### config.mk
export PLATFORM = asap7
export DESIGN_NAME = bridge_split_odd
export DESIGN_NICKNAME = d
export VERILOG_FILES = /design/src/rtl/bridge_split_odd.sv
export SDC_FILE = /design/constraint.sdc
export NUM_CORES = 1
export LEC_CHECK = 0
export BUFFER_PORTS_ARGS = -buffer_cell BUFx2_ASAP7_75t_R
export CAP_MARGIN = 20
export CORE_MARGIN = 1.2
export CORE_UTILIZATION = 35
export CORNER = BC
export DETAILED_ROUTE_END_ITERATION = 8
export SLEW_MARGIN = 0
export SYNTH_ARGS = -nofsm -noshare
export SYNTH_HDL_FRONTEND = slang
export SYNTH_SLANG_ARGS = --single-unit
### constraint.sdc
# times in ps, capacitances in fF
create_clock -name clk -period 690 [get_ports clk]
set_input_delay 69 -clock clk [delete_from_list [all_inputs] [get_ports clk]]
set_output_delay 69 -clock clk [all_outputs]
set_load 2 [all_outputs]
### src/rtl/bridge_split_odd.sv
// Width-down bridge: wide beats of DIN_W lanes in, narrow beats of DOUT_W out.
// Residual lanes carry across input beats; the packet tail leaves zero-padded.
module bridge_split_odd #(
   parameter int DIN_W     = 32,
   parameter int DOUT_W    = 3,
   parameter int DATA_W    = 8,
   parameter int REG_W     = DIN_W + DOUT_W,
   parameter int CNT_WIDTH = $clog2(REG_W + 1),
   parameter int KEEP_W    = $clog2(DOUT_W + 1)
) (
   input  logic                           clk,
   input  logic                           a_rst,
   input  logic                           vld_i,
   input  logic [DIN_W-1:0][DATA_W-1:0]   din,
   input  logic                           last_i,
   output logic                           rdy_o,
   output logic                           vld_o,
   output logic [DOUT_W-1:0][DATA_W-1:0]  dout,
   output logic [KEEP_W-1:0]              cnt_o,
   output logic                           last_o,
   input  logic                           rdy_i
);

   localparam int RB = REG_W * DATA_W;
   localparam logic [CNT_WIDTH-1:0] OUT_N = CNT_WIDTH'(DOUT_W);
   localparam logic [CNT_WIDTH-1:0] IN_N  = CNT_WIDTH'(DIN_W);

   typedef enum logic [1:0] {
      IDLE,
      NEED,
      DRAIN,
      TAIL
   } state_e;

   state_e               state_q, state_d;
   logic [RB-1:0]        reg_q, reg_d;
   logic [CNT_WIDTH-1:0] cnt_q, cnt_d;
   logic                 last_q, last_d;

   logic [CNT_WIDTH-1:0] take, pop, rem;
   logic [RB-1:0]        din_ext;
   logic                 out_fire, in_fire;
   int                   pop_sh, rem_sh;

   // Occupancy, lane store, tail flag and derived state register
   always_ff @(posedge clk or posedge a_rst) begin
      if (a_rst) begin
         state_q <= IDLE;
         reg_q   <= '0;
         cnt_q   <= '0;
         last_q  <= 1'b0;
      end else begin
         state_q <= state_d;
         reg_q   <= reg_d;
         cnt_q   <= cnt_d;
         last_q  <= last_d;
      end
   end

   // Handshakes, outputs and next state; pop is applied before the append
   always_comb begin
      take     = (cnt_q < OUT_N) ? cnt_q : OUT_N;
      din_ext  = RB'(din);
      vld_o    = (state_q == DRAIN) ||
                 ((state_q == TAIL) && (cnt_q != '0));
      last_o   = vld_o && (state_q == TAIL) && (cnt_q <= OUT_N);
      cnt_o    = vld_o ? KEEP_W'(take) : '0;
      dout     = reg_q[DOUT_W*DATA_W-1:0];
      out_fire = vld_o && rdy_i;
      pop      = out_fire ? take : '0;
      rem      = cnt_q - pop;
      rdy_o    = (state_q != TAIL) && (rem < OUT_N);
      in_fire  = vld_i && rdy_o;
      pop_sh   = int'(pop) * DATA_W;
      rem_sh   = int'(rem) * DATA_W;

      reg_d = reg_q >> pop_sh;
      if (in_fire) begin
         reg_d = reg_d | (din_ext << rem_sh);
      end
      cnt_d = rem + (in_fire ? IN_N : '0);

      last_d = last_q;
      if (in_fire && last_i) begin
         last_d = 1'b1;
      end
      if (out_fire && last_o) begin
         last_d = 1'b0;
      end

      if (last_d) begin
         state_d = TAIL;
      end else if (cnt_d == '0) begin
         state_d = IDLE;
      end else if (cnt_d < OUT_N) begin
         state_d = NEED;
      end else begin
         state_d = DRAIN;
      end
   end

endmodule

Word level (Yosys, flattened, before mapping)
Cells that the tools add are included.
{"block": "word_totals", "inputBits": 261, "elab_cells": 37, "latch_bits": 0, "memories": 0, "romBits": 0, "ramBits": 0, "output_inout_bits": 29, "reg_bits": 289}
{"block": "classes", "div": 0, "eq_ne": 3, "n_mul": 0, "addsub": 2, "reduce_logical": 11, "n_shift": 2, "order_cmp": 4, "n_mux": 10, "n_bitwise": 1}
{"operator": "two-way mux 280 bit", "n": 1}
{"operator": "bitwise OR 280 bit", "n": 1}
{"operator": "left shift 256 x 9 -> 280 bit", "n": 1}
{"operator": "right shift 280 x 9 -> 280 bit", "n": 1}
{"operator": "< comparator 6 x 2 -> 1 bit (second input constant)", "n": 3}
{"operator": "two-way mux 6 bit", "n": 3}
{"operator": "logical AND 1 bit", "n": 8}
{"operator": "two-way mux 2 bit", "n": 4}
{"operator": "adder 6 bit", "n": 1}
{"operator": "<= comparator 6 x 2 -> 1 bit (second input constant)", "n": 1}
{"operator": "zero test 6 bit", "n": 1}
{"operator": "nonzero test 6 bit", "n": 1}
{"operator": "subtractor 6 bit", "n": 1}
{"operator": "equality test 2 bit (second input constant)", "n": 2}
{"operator": "two-way mux 1 bit", "n": 2}
{"operator": "inequality test 2 bit (second input constant)", "n": 1}
{"operator": "logical OR 1 bit", "n": 1}

Logic depth before layout (Yosys ltp)
Gate-level depths: netlist (run 1).
{"block": "logic_depth", "depth_word": 15, "depth_mapped": 13, "depth_no_buf": 8}

Worst setup path after synthesis (run 1)
No wires, ideal clock.
{"block": "synth_timing", "path_type": "input-to-output", "from": "input port rdy_i", "to": "output port rdy_o", "cell_stages": 7, "path_buffers": 2, "path_slack_ps": 380.6, "arrival_ps": 240.4, "t_required_ps": 621.0, "cell_sequence": "INVx1 > OR4x1 > XNOR2x2 > BUFx3 > BUFx3 > AND5x2 > OA21x2"}
{"block": "synth_via", "elab_chain_len": 5}
{"element": "from (decl)", "line_no": "21", "text": "input logic rdy_i"}
{"element": "logical AND 1 bit", "line_no": "69", "text": "out_fire = vld_o && rdy_i;"}
{"element": "two-way mux 6 bit", "line_no": "70", "text": "pop = out_fire ? take : '0;"}
{"element": "subtractor 6 bit", "line_no": "71", "text": "rem = cnt_q - pop;"}
{"element": "< comparator 6 x 2 -> 1 bit", "line_no": "72", "text": "rdy_o = (state_q != TAIL) && (rem < OUT_N);"}
{"element": "logical AND 1 bit", "line_no": "72"}
{"element": "to (decl)", "line_no": "16", "text": "output logic rdy_o,"}
No other way between the ends.

Worst setup path after layout (run 1)
{"block": "layout_timing", "from": "register cnt_q[0]", "to": "register reg_q[215]"}
{"block": "layout_via", "elab_chain_len": 10, "elab_cells_between_ends": 15, "cone_classes": "add/sub (1); order compare (2); shift (2); mux (3); bitwise (1); reduce/logical (6)"}
{"element": "from (decl)", "line_no": "37", "text": "logic [CNT_WIDTH-1:0] cnt_q, cnt_d;"}
{"element": "from (signal assigned)", "line_no": "55", "text": "cnt_q <= cnt_d;"}
{"element": "parallel branches: the longest is 9 deep, another holds < comparator 6 x 2 -> 1 bit"}
{"element": "two-way mux 280 bit *", "line_no": "78", "text": "if (in_fire) begin"}
{"element": "named net reg_d[215]", "line_no": "36", "text": "logic [RB-1:0] reg_q, reg_d;"}
{"element": "to (signal assigned)", "line_no": "54", "text": "reg_q <= reg_d;"}
{"element": "to (decl)", "line_no": "36"}
Mark *: on every way through the listed nets, which the timed path passes.

==> results of run 1 <==
## power groups by stage
stage | logic (mW) | clock network (mW) | registers [mW]
3_3_place_gp | 6.43 | 0 | 1.37
2_1_floorplan | 5.67 | 0 | 1.34
3_5_place_dp | 6.45 | 0 | 1.37
4_1_cts | 6.47 | 0.488 | 1.36
5_1_grt | 6.80 | 0.506 | 1.37
6_report | 6.69 | 0.489 | 1.36
## cell families after synthesis
kind of cell | Yosys count
compound gates | 1863
buf+inv | 655
xor+xnor | 3
simple gates | 1554
flops | 289
other cells | 1
## routing by layer
metal | vias to the layer above | GRT usage (%)
M1 | 16374 | -
M2 | 27153 | 31.31
M3 | 5381 | 25.54
M4 | 507 | 5.987
M5 | 13 | 3.113
M6 | 12 | 0.003695
M7 | - | 0.1856
## placed cells by master, fill, tap and decap left out, drive strengths merged, types with 7 or more instances in the layout
cell and count:
NAND2 127, AND3 71, AOI211 8, DFFASRHQN 289, OA22 80, AOI21 224
AND4 157, TIEHI 289, AO221 157, OR2 377, AO22 15, OAI21 13
AO222 8, NOR2 19, OA21 477, AND2 551, AO32 72, AO211 16
INV 108, OA222 179, BUF 384, OA211 270, OAI22 9, AO21 306
AOI22 17, AND5 7, OR3 233
## cells in the mapped netlist, types with 80 or more instances
master | instances | share of area, %
OA211x2 | 270 | 6.1
OR2x2 | 377 | 6.4
OR3x1 | 232 | 3.9
DFFASRHQNx1 | 289 | 21
OA222x2 | 179 | 6.0
INVx1 | 98 | 0.83
AOI21x1 | 224 | 5.0
BUFx2 | 476 | 6.7
NAND2x1 | 125 | 2.1
OA22x2 | 80 | 2.2
AO221x1 | 157 | 4.4
AND2x2 | 551 | 9.3
AO21x1 | 306 | 5.2
OA21x2 | 477 | 9.4
AND4x1 | 157 | 3.1
## metrics by stage
| step | cell area [um2] | cells | hold WS [ps] | power [mW] | setup WS, ps |
|---|---|---|---|---|---|
| after floorplan | 532.0 | 4653 | 38.80 | 7.012 | 69.46 |
| after global placement | 529.3 | 4813 | 43.92 | 7.800 | 187.3 |
| after detailed placement | 529.3 | 4813 | 42.65 | 7.824 | 183.4 |
| after CTS | 535.8 | 4842 | 15.41 | 8.310 | 169.9 |
| after global routing | 537.4 | 4847 | 17.97 | 8.679 | 157.5 |
| final | 537.4 | 4847 | 23.00 | 8.540 | 169.2 |
## flip-flops by register name, summed over array words and instances, names as in the netlist
register	flops
last_q	1
state_q	2
cnt_q	6
reg_q	280
## cell type report
| cell class | count | area (um2) | share of cell area, % |
|---|---|---|---|
| multi-input combinational | 3420 | 363.6 | 67.65 |
| sequential | 289 | 109.6 | 20.38 |
| timing repair buffer | 363 | 30.17 | 5.613 |
| tie | 289 | 12.64 | 2.352 |
| tap | 356 | 10.38 | 1.932 |
| clock buffer | 21 | 5.672 | 1.055 |
| inverter | 101 | 4.578 | 0.8518 |
| clock inverter | 8 | 0.8748 | 0.1628 |
## critical path: stages (launching register included)
cell         delay, ps
DFFASRHQNx1         74
BUFx3               64
OR5x1               91
AND3x1              84
INVx2               74
AO221x1             40
OA211x2             26
AND4x1              16
OR3x1               20
## worst paths after layout
| check | depth (start not counted) | end |
|---|---|---|
| worst max-delay path | 8 | reg_q[215] |
| worst min-delay path | 2 | reg_q[6] |
| worst max register to register | 8 | reg_q[215] |
| worst min register to register | 1 | last_q |
| max in group asynchronous | 4 | reg_q[202] |
| min in group asynchronous | 2 | reg_q[239] |
==> results.yml, run 1 <==
detailed_routing:
  num_vias: 49440
  dr.pass1.iters: 5
  ant_nets: 0
  top_layer_used: "M7"
  wl_m4_um: 3521
  wl_per_cell_um: 4.104
  drtIter0Drc: 1708
  wl_um: 19890
  wl_m2_um: 6580
  wl_m3_um: 8968
  drc: 0
  viasPerCell: 10.20
timing:
  report.final.setup_viol: 0
  fin_skew_ps: 8.908
  tightest_slew_ps: 393.5
  slew_headroom_pct: -22.98
  finalSetupTns_ps: 0
  drv_slew: 72
  period_share_pct: 75.48
  fmax_mhz: 1920
  finalCriticalPeriod_ps: 520.8
  hold_viol: 0
  rsz0062_at_grt: "false"
pwr:
  p_seq_share_pct: 15.9
  p_sw_share_pct: 44.05
  power.share.clock_pct: 5.7
  p_per_area_nw_per_um2: 15890
  p_comb_share_pct: 78.4
  power.leakage_nw: 322.2
  switching_power_mw: 3.762
  irDropWorstVdd_mv: 10.16
  p_int_mw: 4.778
place:
  port_buffers: 289
  gp_congestion: 0.6429
  place_hpwl_um: 13430
floorplanning:
  die_y_um: 40.92
  core.rowCount: 142
  die_area_um2: 1675
  dieWidth_um: 40.92
  io_pins: 290
  coreArea_um2: 1474
  start_util_pct: 35.23
worst_setup_path:
  cp_max_fo: 68
  r2r_start: "cnt_q[0]"
  arrival_ps: 588
  ff2ff_setup_slack_ps: 169
  path_class: "flip-flop to flip-flop"
  critPathLaunchType: "flip-flop"
  required_ps: 757
  critPathCaptureType: "flip-flop"
  startpoint: "cnt_q[0]"
yosys:
  synth_compound_area_share_pct: 43.04
  synth-async-reset-ratio_pct: 100.0
  synth_warnings: 1
  avgSynthCellArea_um2: 0.1190
  synth-simple-area-share_pct: 26.79
  synth_seq_cells: 289
  synth_adder_area_share_pct: 0
  synth_comb_area_leader: "compound AO/OA/AOI/OAI gates"
  synth_xor_area_share_pct: 0.09264
  synth_cells: 4365
  ys_seq_area_share_pct: 21.09
  syn_area_um2: 519.4
  synth-main-ff-cell: "DFFASRHQNx1"
  ys_types: 47
grt:
  grtUsageTotal_pct: 13.47
  grt_pass1_vias: 40157
  grt_first_pass_wirelength_um: 27570
  grt_max_degree: 152
  gr-total-overflow: 0
outcome:
  violations: "max-slew violations"
  outcome: "finished with violations"
final_layout:
  syn2layout_area_growth_pct: 3.484
  final_util_pct: 36.46
  n_antenna_cell: 0
  drive_above_1_share_pct: 53.06
  fillers: 7324
  nNetsFinal: 4742
clocking:
  cts_buffers: 17
  post_cts_resized: 0
  path_clk_slew_ps: 16
  cts_hold_buf: 0
  cts_sinks: 289
  worstSkewPairLatency_ps: 74
  htree_levels: 1
  cts_tree: "done"
  cts_buffer_depth: 3
  cts_root_buffer: "BUFx8"
  cts_setup_buffers: 0
min_path:
  hold_path_startpoint: "din[6]"
  hold_path_class: "input port to flip-flop"
flow_run:
  maxCapViolCount: 0
No activity file was read; power rests on OpenSTA's default activity.
==> run 2: changes to the inputs <==
ABC_AREA = 1   (was default)
clock period = 487 ps   (was 690 ps; I/O delays follow)
==> results.yml, run 2 <==
outcome:
  outcome: "complete, no violations"
worst_setup_path:
  ff2ff_path_depth: 13
  critPathLaunchType: "flip-flop"
  worst_path_most_repeated_cell: "NAND2x1"
  critPathCaptureType: "flip-flop"
  cp_max_fo: 40
  path_class: "flip-flop to flip-flop"
  critPathSlowestCell: "DFFASRHQNx1"
  required_ps: 542
  slowest_delay_ps: 68
  worstPathCellList: "NAND2x2, NOR2x2, OR4x1, NAND2x2, XOR2x2, NAND2x1, NAND2x1, NOR2x1, NAND2x1, NOR2x2, INVx6, BUFx3, OAI21x1"
  arrival_ps: 508
  ff2ff_setup_slack_ps: 34
timing:
  tightest_slew_ps: 298.1
  finalSetupTns_ps: 0
  drv_slew: 0
  report.final.setup_viol: 0
  hold_viol: 0
  finalCriticalPeriod_ps: 452.9
  slew_headroom_pct: 6.833
  fmax_mhz: 2208
  period_share_pct: 92.99
  fin_skew_ps: 7.043
  rsz0062_at_grt: "false"
yosys:
  synth_cells: 4460
  ys_types: 32
  synth_warnings: 1
  synth_seq_cells: 289
  avgSynthCellArea_um2: 0.1119
  synth-async-reset-ratio_pct: 100.0
  synth_top_area_share_pct: 21.95
  syn_area_um2: 499.2
  ys_seq_area_share_pct: 21.95
  synth_top_cell_by_area: "DFFASRHQNx1"
  synthTopCellsByArea: "DFFASRHQNx1 22%, OAI21x1 18%, AO21x1 12%"
  synth_common_cells: "757 x OAI21x1, 700 x AO21x1, 607 x NAND2x1, 443 x NOR2x1, 372 x BUFx2"
  synth-main-ff-cell: "DFFASRHQNx1"
  synth.most_common_cell: "OAI21x1"
detailed_routing:
  viasPerCell: 8.248
  num_vias: 42379
  dr.pass1.iters: 4
  wl_per_cell_um: 3.177
  ant_nets: 0
  drtIter0Drc: 834
  drc: 0
  wl_um: 16330
clocking:
  cts_root_buffer: "BUFx8"
  cts_buffers: 18
  path_clk_slew_ps: 15
  cts_sinks: 289
  worstSkewPairLatency_ps: 71
  htree_levels: 1
  cts_tree: "done"
  cts_buffer_depth: 3
grt:
  gr-total-overflow: 0
  grt_max_degree: 130
  grtUsageTotal_pct: 11.78
  grt_pass1_vias: 37178
  grt_first_pass_wirelength_um: 23290
final_layout:
  nNetsFinal: 5039
  layout_commonest_cell: "OAI21x1"
  largest-register: "reg_q"
  fillers: 7570
  stdcell_area_um2: 535.9
  largest_reg_flops: 280
  reg_top3: "reg_q (280), cnt_q (6), state_q (2)"
  mostFrequentLayoutCells: "757 x OAI21x1, 700 x AO21x1, 603 x NAND2x1"
  drive_above_1_share_pct: 18.58
  syn2layout_area_growth_pct: 7.342
  fin_cells: 5138
  n_antenna_cell: 0
floorplanning:
  core.rowCount: 139
  die_y_um: 40.17
  dieWidth_um: 40.17
  coreArea_um2: 1415
  die_area_um2: 1613
  io_pins: 290
  start_util_pct: 35.29
place:
  port_buffers: 289
  gp_congestion: 0.6235
  place_hpwl_um: 13020
  placed_cell_area_um2: 527.9
  placedCellCount: 5102
min_path:
  holdPathStages: 4
  hold_path_class: "input port to flip-flop"
flow_run:
  maxCapViolCount: 0
run 2: final timing paths:
kind	startpoint	to
worst max-delay path	cnt_q[3]	reg_q[118]
worst min-delay path	last_i	state_q[1]
worst max register to register	cnt_q[3]	reg_q[118]
worst min register to register	reg_q[273]	reg_q[273]
max in group asynchronous	a_rst	reg_q[175]
min in group asynchronous	a_rst	reg_q[273]
run 2: metal layers:
metal | routed length (um) | vias up | share of wire (%) | GRT usage (%)
M7 | 0 | - | 0 | 0
M6 | 0 | 0 | 0 | 0
M5 | 220 | 0 | 1.3 | 1.159
M4 | 2239 | 189 | 14 | 4.515
M3 | 8060 | 2996 | 49 | 24.40
M2 | 5804 | 23825 | 36 | 27.07
M1 | - | 15369 | - | -
run 2: cell families after synthesis:
family	Yosys count	share of synthesized area [%]
AO/OA/AOI/OAI	1821	38.40
XOR/XNOR	4	0.1285
buffers and inverters	626	8.327
flip-flops	289	21.95
other	1	0.008762
AND/OR/NAND/NOR	1719	31.19
run 2: stage by stage:
stage	util, %	worst slack (ps)	hold WS [ps]
5_1_grt	37.88	23.39	5.334
3_5_place_dp	37.32	65.25	47.46
4_1_cts	37.84	39.24	0.1004
6_report	37.88	34.12	10.51
3_3_place_gp	37.32	71.58	46.99
2_1_floorplan	-	153.8	45.43
run 2: final cells by class:
cell class / count / area (um2) / share of cell area (%)
multi-input cells: 3544 / 348.4 / 65.02
tie cells: 289 / 12.64 / 2.359
repair buffers: 439 / 39.00 / 7.278
clock inverters: 7 / 0.6269 / 0.1170
well taps: 348 / 10.15 / 1.894
flip-flops and latches: 289 / 109.6 / 20.44
inverters: 197 / 8.938 / 1.668
clock buffers: 25 / 6.517 / 1.216
run 2: what timing repair did:
item / in CTS / in global routing
resized for setup: 0 / 0
setup buffers: 0 / 0
hold buffers: 2 / 0
hold endpoints to repair: 8 / 0
endpoints found under the setup margin: 0 / 0
run 2: critical path: cells and delay by family (launching register included):
family | cells | cell delay [ps]
AND/OR/NAND/NOR | 9 | 180
buffers and inverters | 2 | 72
flip-flops | 1 | 68
AO/OA/AOI/OAI | 1 | 16
XOR/XNOR | 1 | 50
Power of run 2 is not shown: default switching activity piles up to over one toggle a cycle in this logic, so the estimate is an artifact.
==> run 3: changes to the inputs <==
BUFFER_PORTS_ARGS = -buffer_cell BUFx4_ASAP7_75t_R   (was -buffer_cell BUFx2_ASAP7_75t_R)
PLACE_DENSITY = 0.54   (was default)
==> results.yml, run 3 (same netlist as run 2, synthesis figures left out) <==
grt:
  grt_pass1_vias: 36911
  grt_first_pass_wirelength_um: 24350
  grt_max_degree: 175
  grtUsageTotal_pct: 12.51
  gr-total-overflow: 0
final_layout:
  largest-register: "reg_q"
  register_area_um2: 109.6
  syn2layout_area_growth_pct: 9.276
  reg_top3: "reg_q (280), cnt_q (6), state_q (2)"
  nNetsFinal: 5049
  fin_cells: 5149
  multi_input_area_um2: 348.4
  n_antenna_cell: 0
  fillers: 7569
  mostFrequentLayoutCells: "757 x OAI21x1, 700 x AO21x1, 603 x NAND2x1"
  layout_commonest_cell: "OAI21x1"
  drive_above_1_share_pct: 18.77
  largest_reg_flops: 280
floorplanning:
  core.rowCount: 139
  io_pins: 290
  die_y_um: 40.17
  start_util_pct: 35.29
  dieWidth_um: 40.17
  die_area_um2: 1613
  coreArea_um2: 1415
clocking:
  cts_sinks: 289
  cts_setup_buffers: 0
  cts_root_buffer: "BUFx8"
  cts_buffer_depth: 3
  cts_buffers: 20
  post_cts_resized: 0
  path_clk_slew_ps: 13
  cts_tree: "done"
  htree_levels: 1
  worstSkewPairLatency_ps: 74
place:
  place_hpwl_um: 13990
  gp_congestion: 0.6285
  placedCellCount: 5110
  port_buffers: 289
timing:
  hold_viol: 0
  fmax_mhz: 2175
  report.final.setup_viol: 0
  period_share_pct: 94.41
  finalSetupTns_ps: 0
  fin_skew_ps: 8.019
  finalCriticalPeriod_ps: 459.8
  drv_slew: 34
  tightest_slew_ps: 346.9
  rsz0062_at_grt: "false"
  slew_headroom_pct: -8.407
outcome:
  violations: "max-slew violations"
  outcome: "finished with violations"
worst_setup_path:
  critPathCaptureType: "flip-flop"
  startpoint: "cnt_q[3]"
  r2r_end: "reg_q[184]"
  required_ps: 544
  path_class: "flip-flop to flip-flop"
  endpoint: "reg_q[184]"
  cp_max_fo: 63
  ff2ff_setup_slack_ps: 27
  arrival_ps: 516
  ff2ff_path_depth: 12
  r2r_start: "cnt_q[3]"
  critPathLaunchType: "flip-flop"
detailed_routing:
  drtIter0Drc: 744
  viasPerCell: 8.268
  num_vias: 42573
  drc: 0
  wl_per_cell_um: 3.374
  dr.pass1.iters: 6
  wl_um: 17380
  ant_nets: 0
min_path:
  hold_path_class: "input port to asynchronous set/reset pin"
flow_run:
  maxCapViolCount: 0
-- run 3: area by class of cell --
type	count	area share (%)
sequential	289	20.08
inverter	197	1.638
tie	289	2.317
tap	348	1.860
timing repair buffer	447	8.670
clock buffer	28	1.363
multi-input combinational	3544	63.87
clock inverter	7	0.1951
-- run 3: worst min-delay path by stage --
stage | start | to | slack [ps]
after global placement | reg_q[273] | reg_q[273] | 47
after global routing | last_i | state_q[1] | 10
final | a_rst | reg_q[241] | 12
after CTS | last_i | state_q[0] | 3
after floorplan | reg_q[273] | reg_q[273] | 45
after detailed placement | reg_q[278] | reg_q[278] | 48
-- run 3: critical path, stage by stage (launching register included) --
cell	delay, ps
DFFASRHQNx1	67
NAND2x2	18
NOR2x2	18
OR4x1	45
NAND2x2	30
XOR2x2	39
BUFx6f	21
NAND2x1	44
OAI21x1	21
AND2x2	28
OAI21x1	13
NAND2x1	11
OAI21x1	10
-- run 3: layer usage --
metal,track usage (%),routed length (um),up-vias
M4,5.451,2307,198
M6,0,1,0
M7,0,0,-
M3,24.66,8178,2874
M2,29.57,6609,24107
M5,1.361,279,4
M1,-,-,15390
-- run 3: stage by stage --
| step | instance area, um2 | setup slack [ps] | hold WS [ps] | util [%] |
|---|---|---|---|---|
| 6_report | 545.5 | 27.21 | 12.12 | 38.56 |
| 2_1_floorplan | 511.8 | 153.8 | 45.43 | - |
| 4_1_cts | 545.1 | 47.20 | 2.562 | 38.54 |
| 3_3_place_gp | 536.5 | 72.54 | 47.38 | 37.93 |
| 5_1_grt | 545.5 | 27.04 | 10.27 | 38.56 |
| 3_5_place_dp | 536.5 | 70.80 | 48.47 | 37.93 |
-- run 3: repair_timing --
| action | CTS | global route |
|---|---|---|
| hold buffers | 2 | 1 |
| endpoints found under the setup margin | 0 | 0 |
| hold endpoints to repair | 6 | 1 |
Power of run 3 is left out for the same reason.
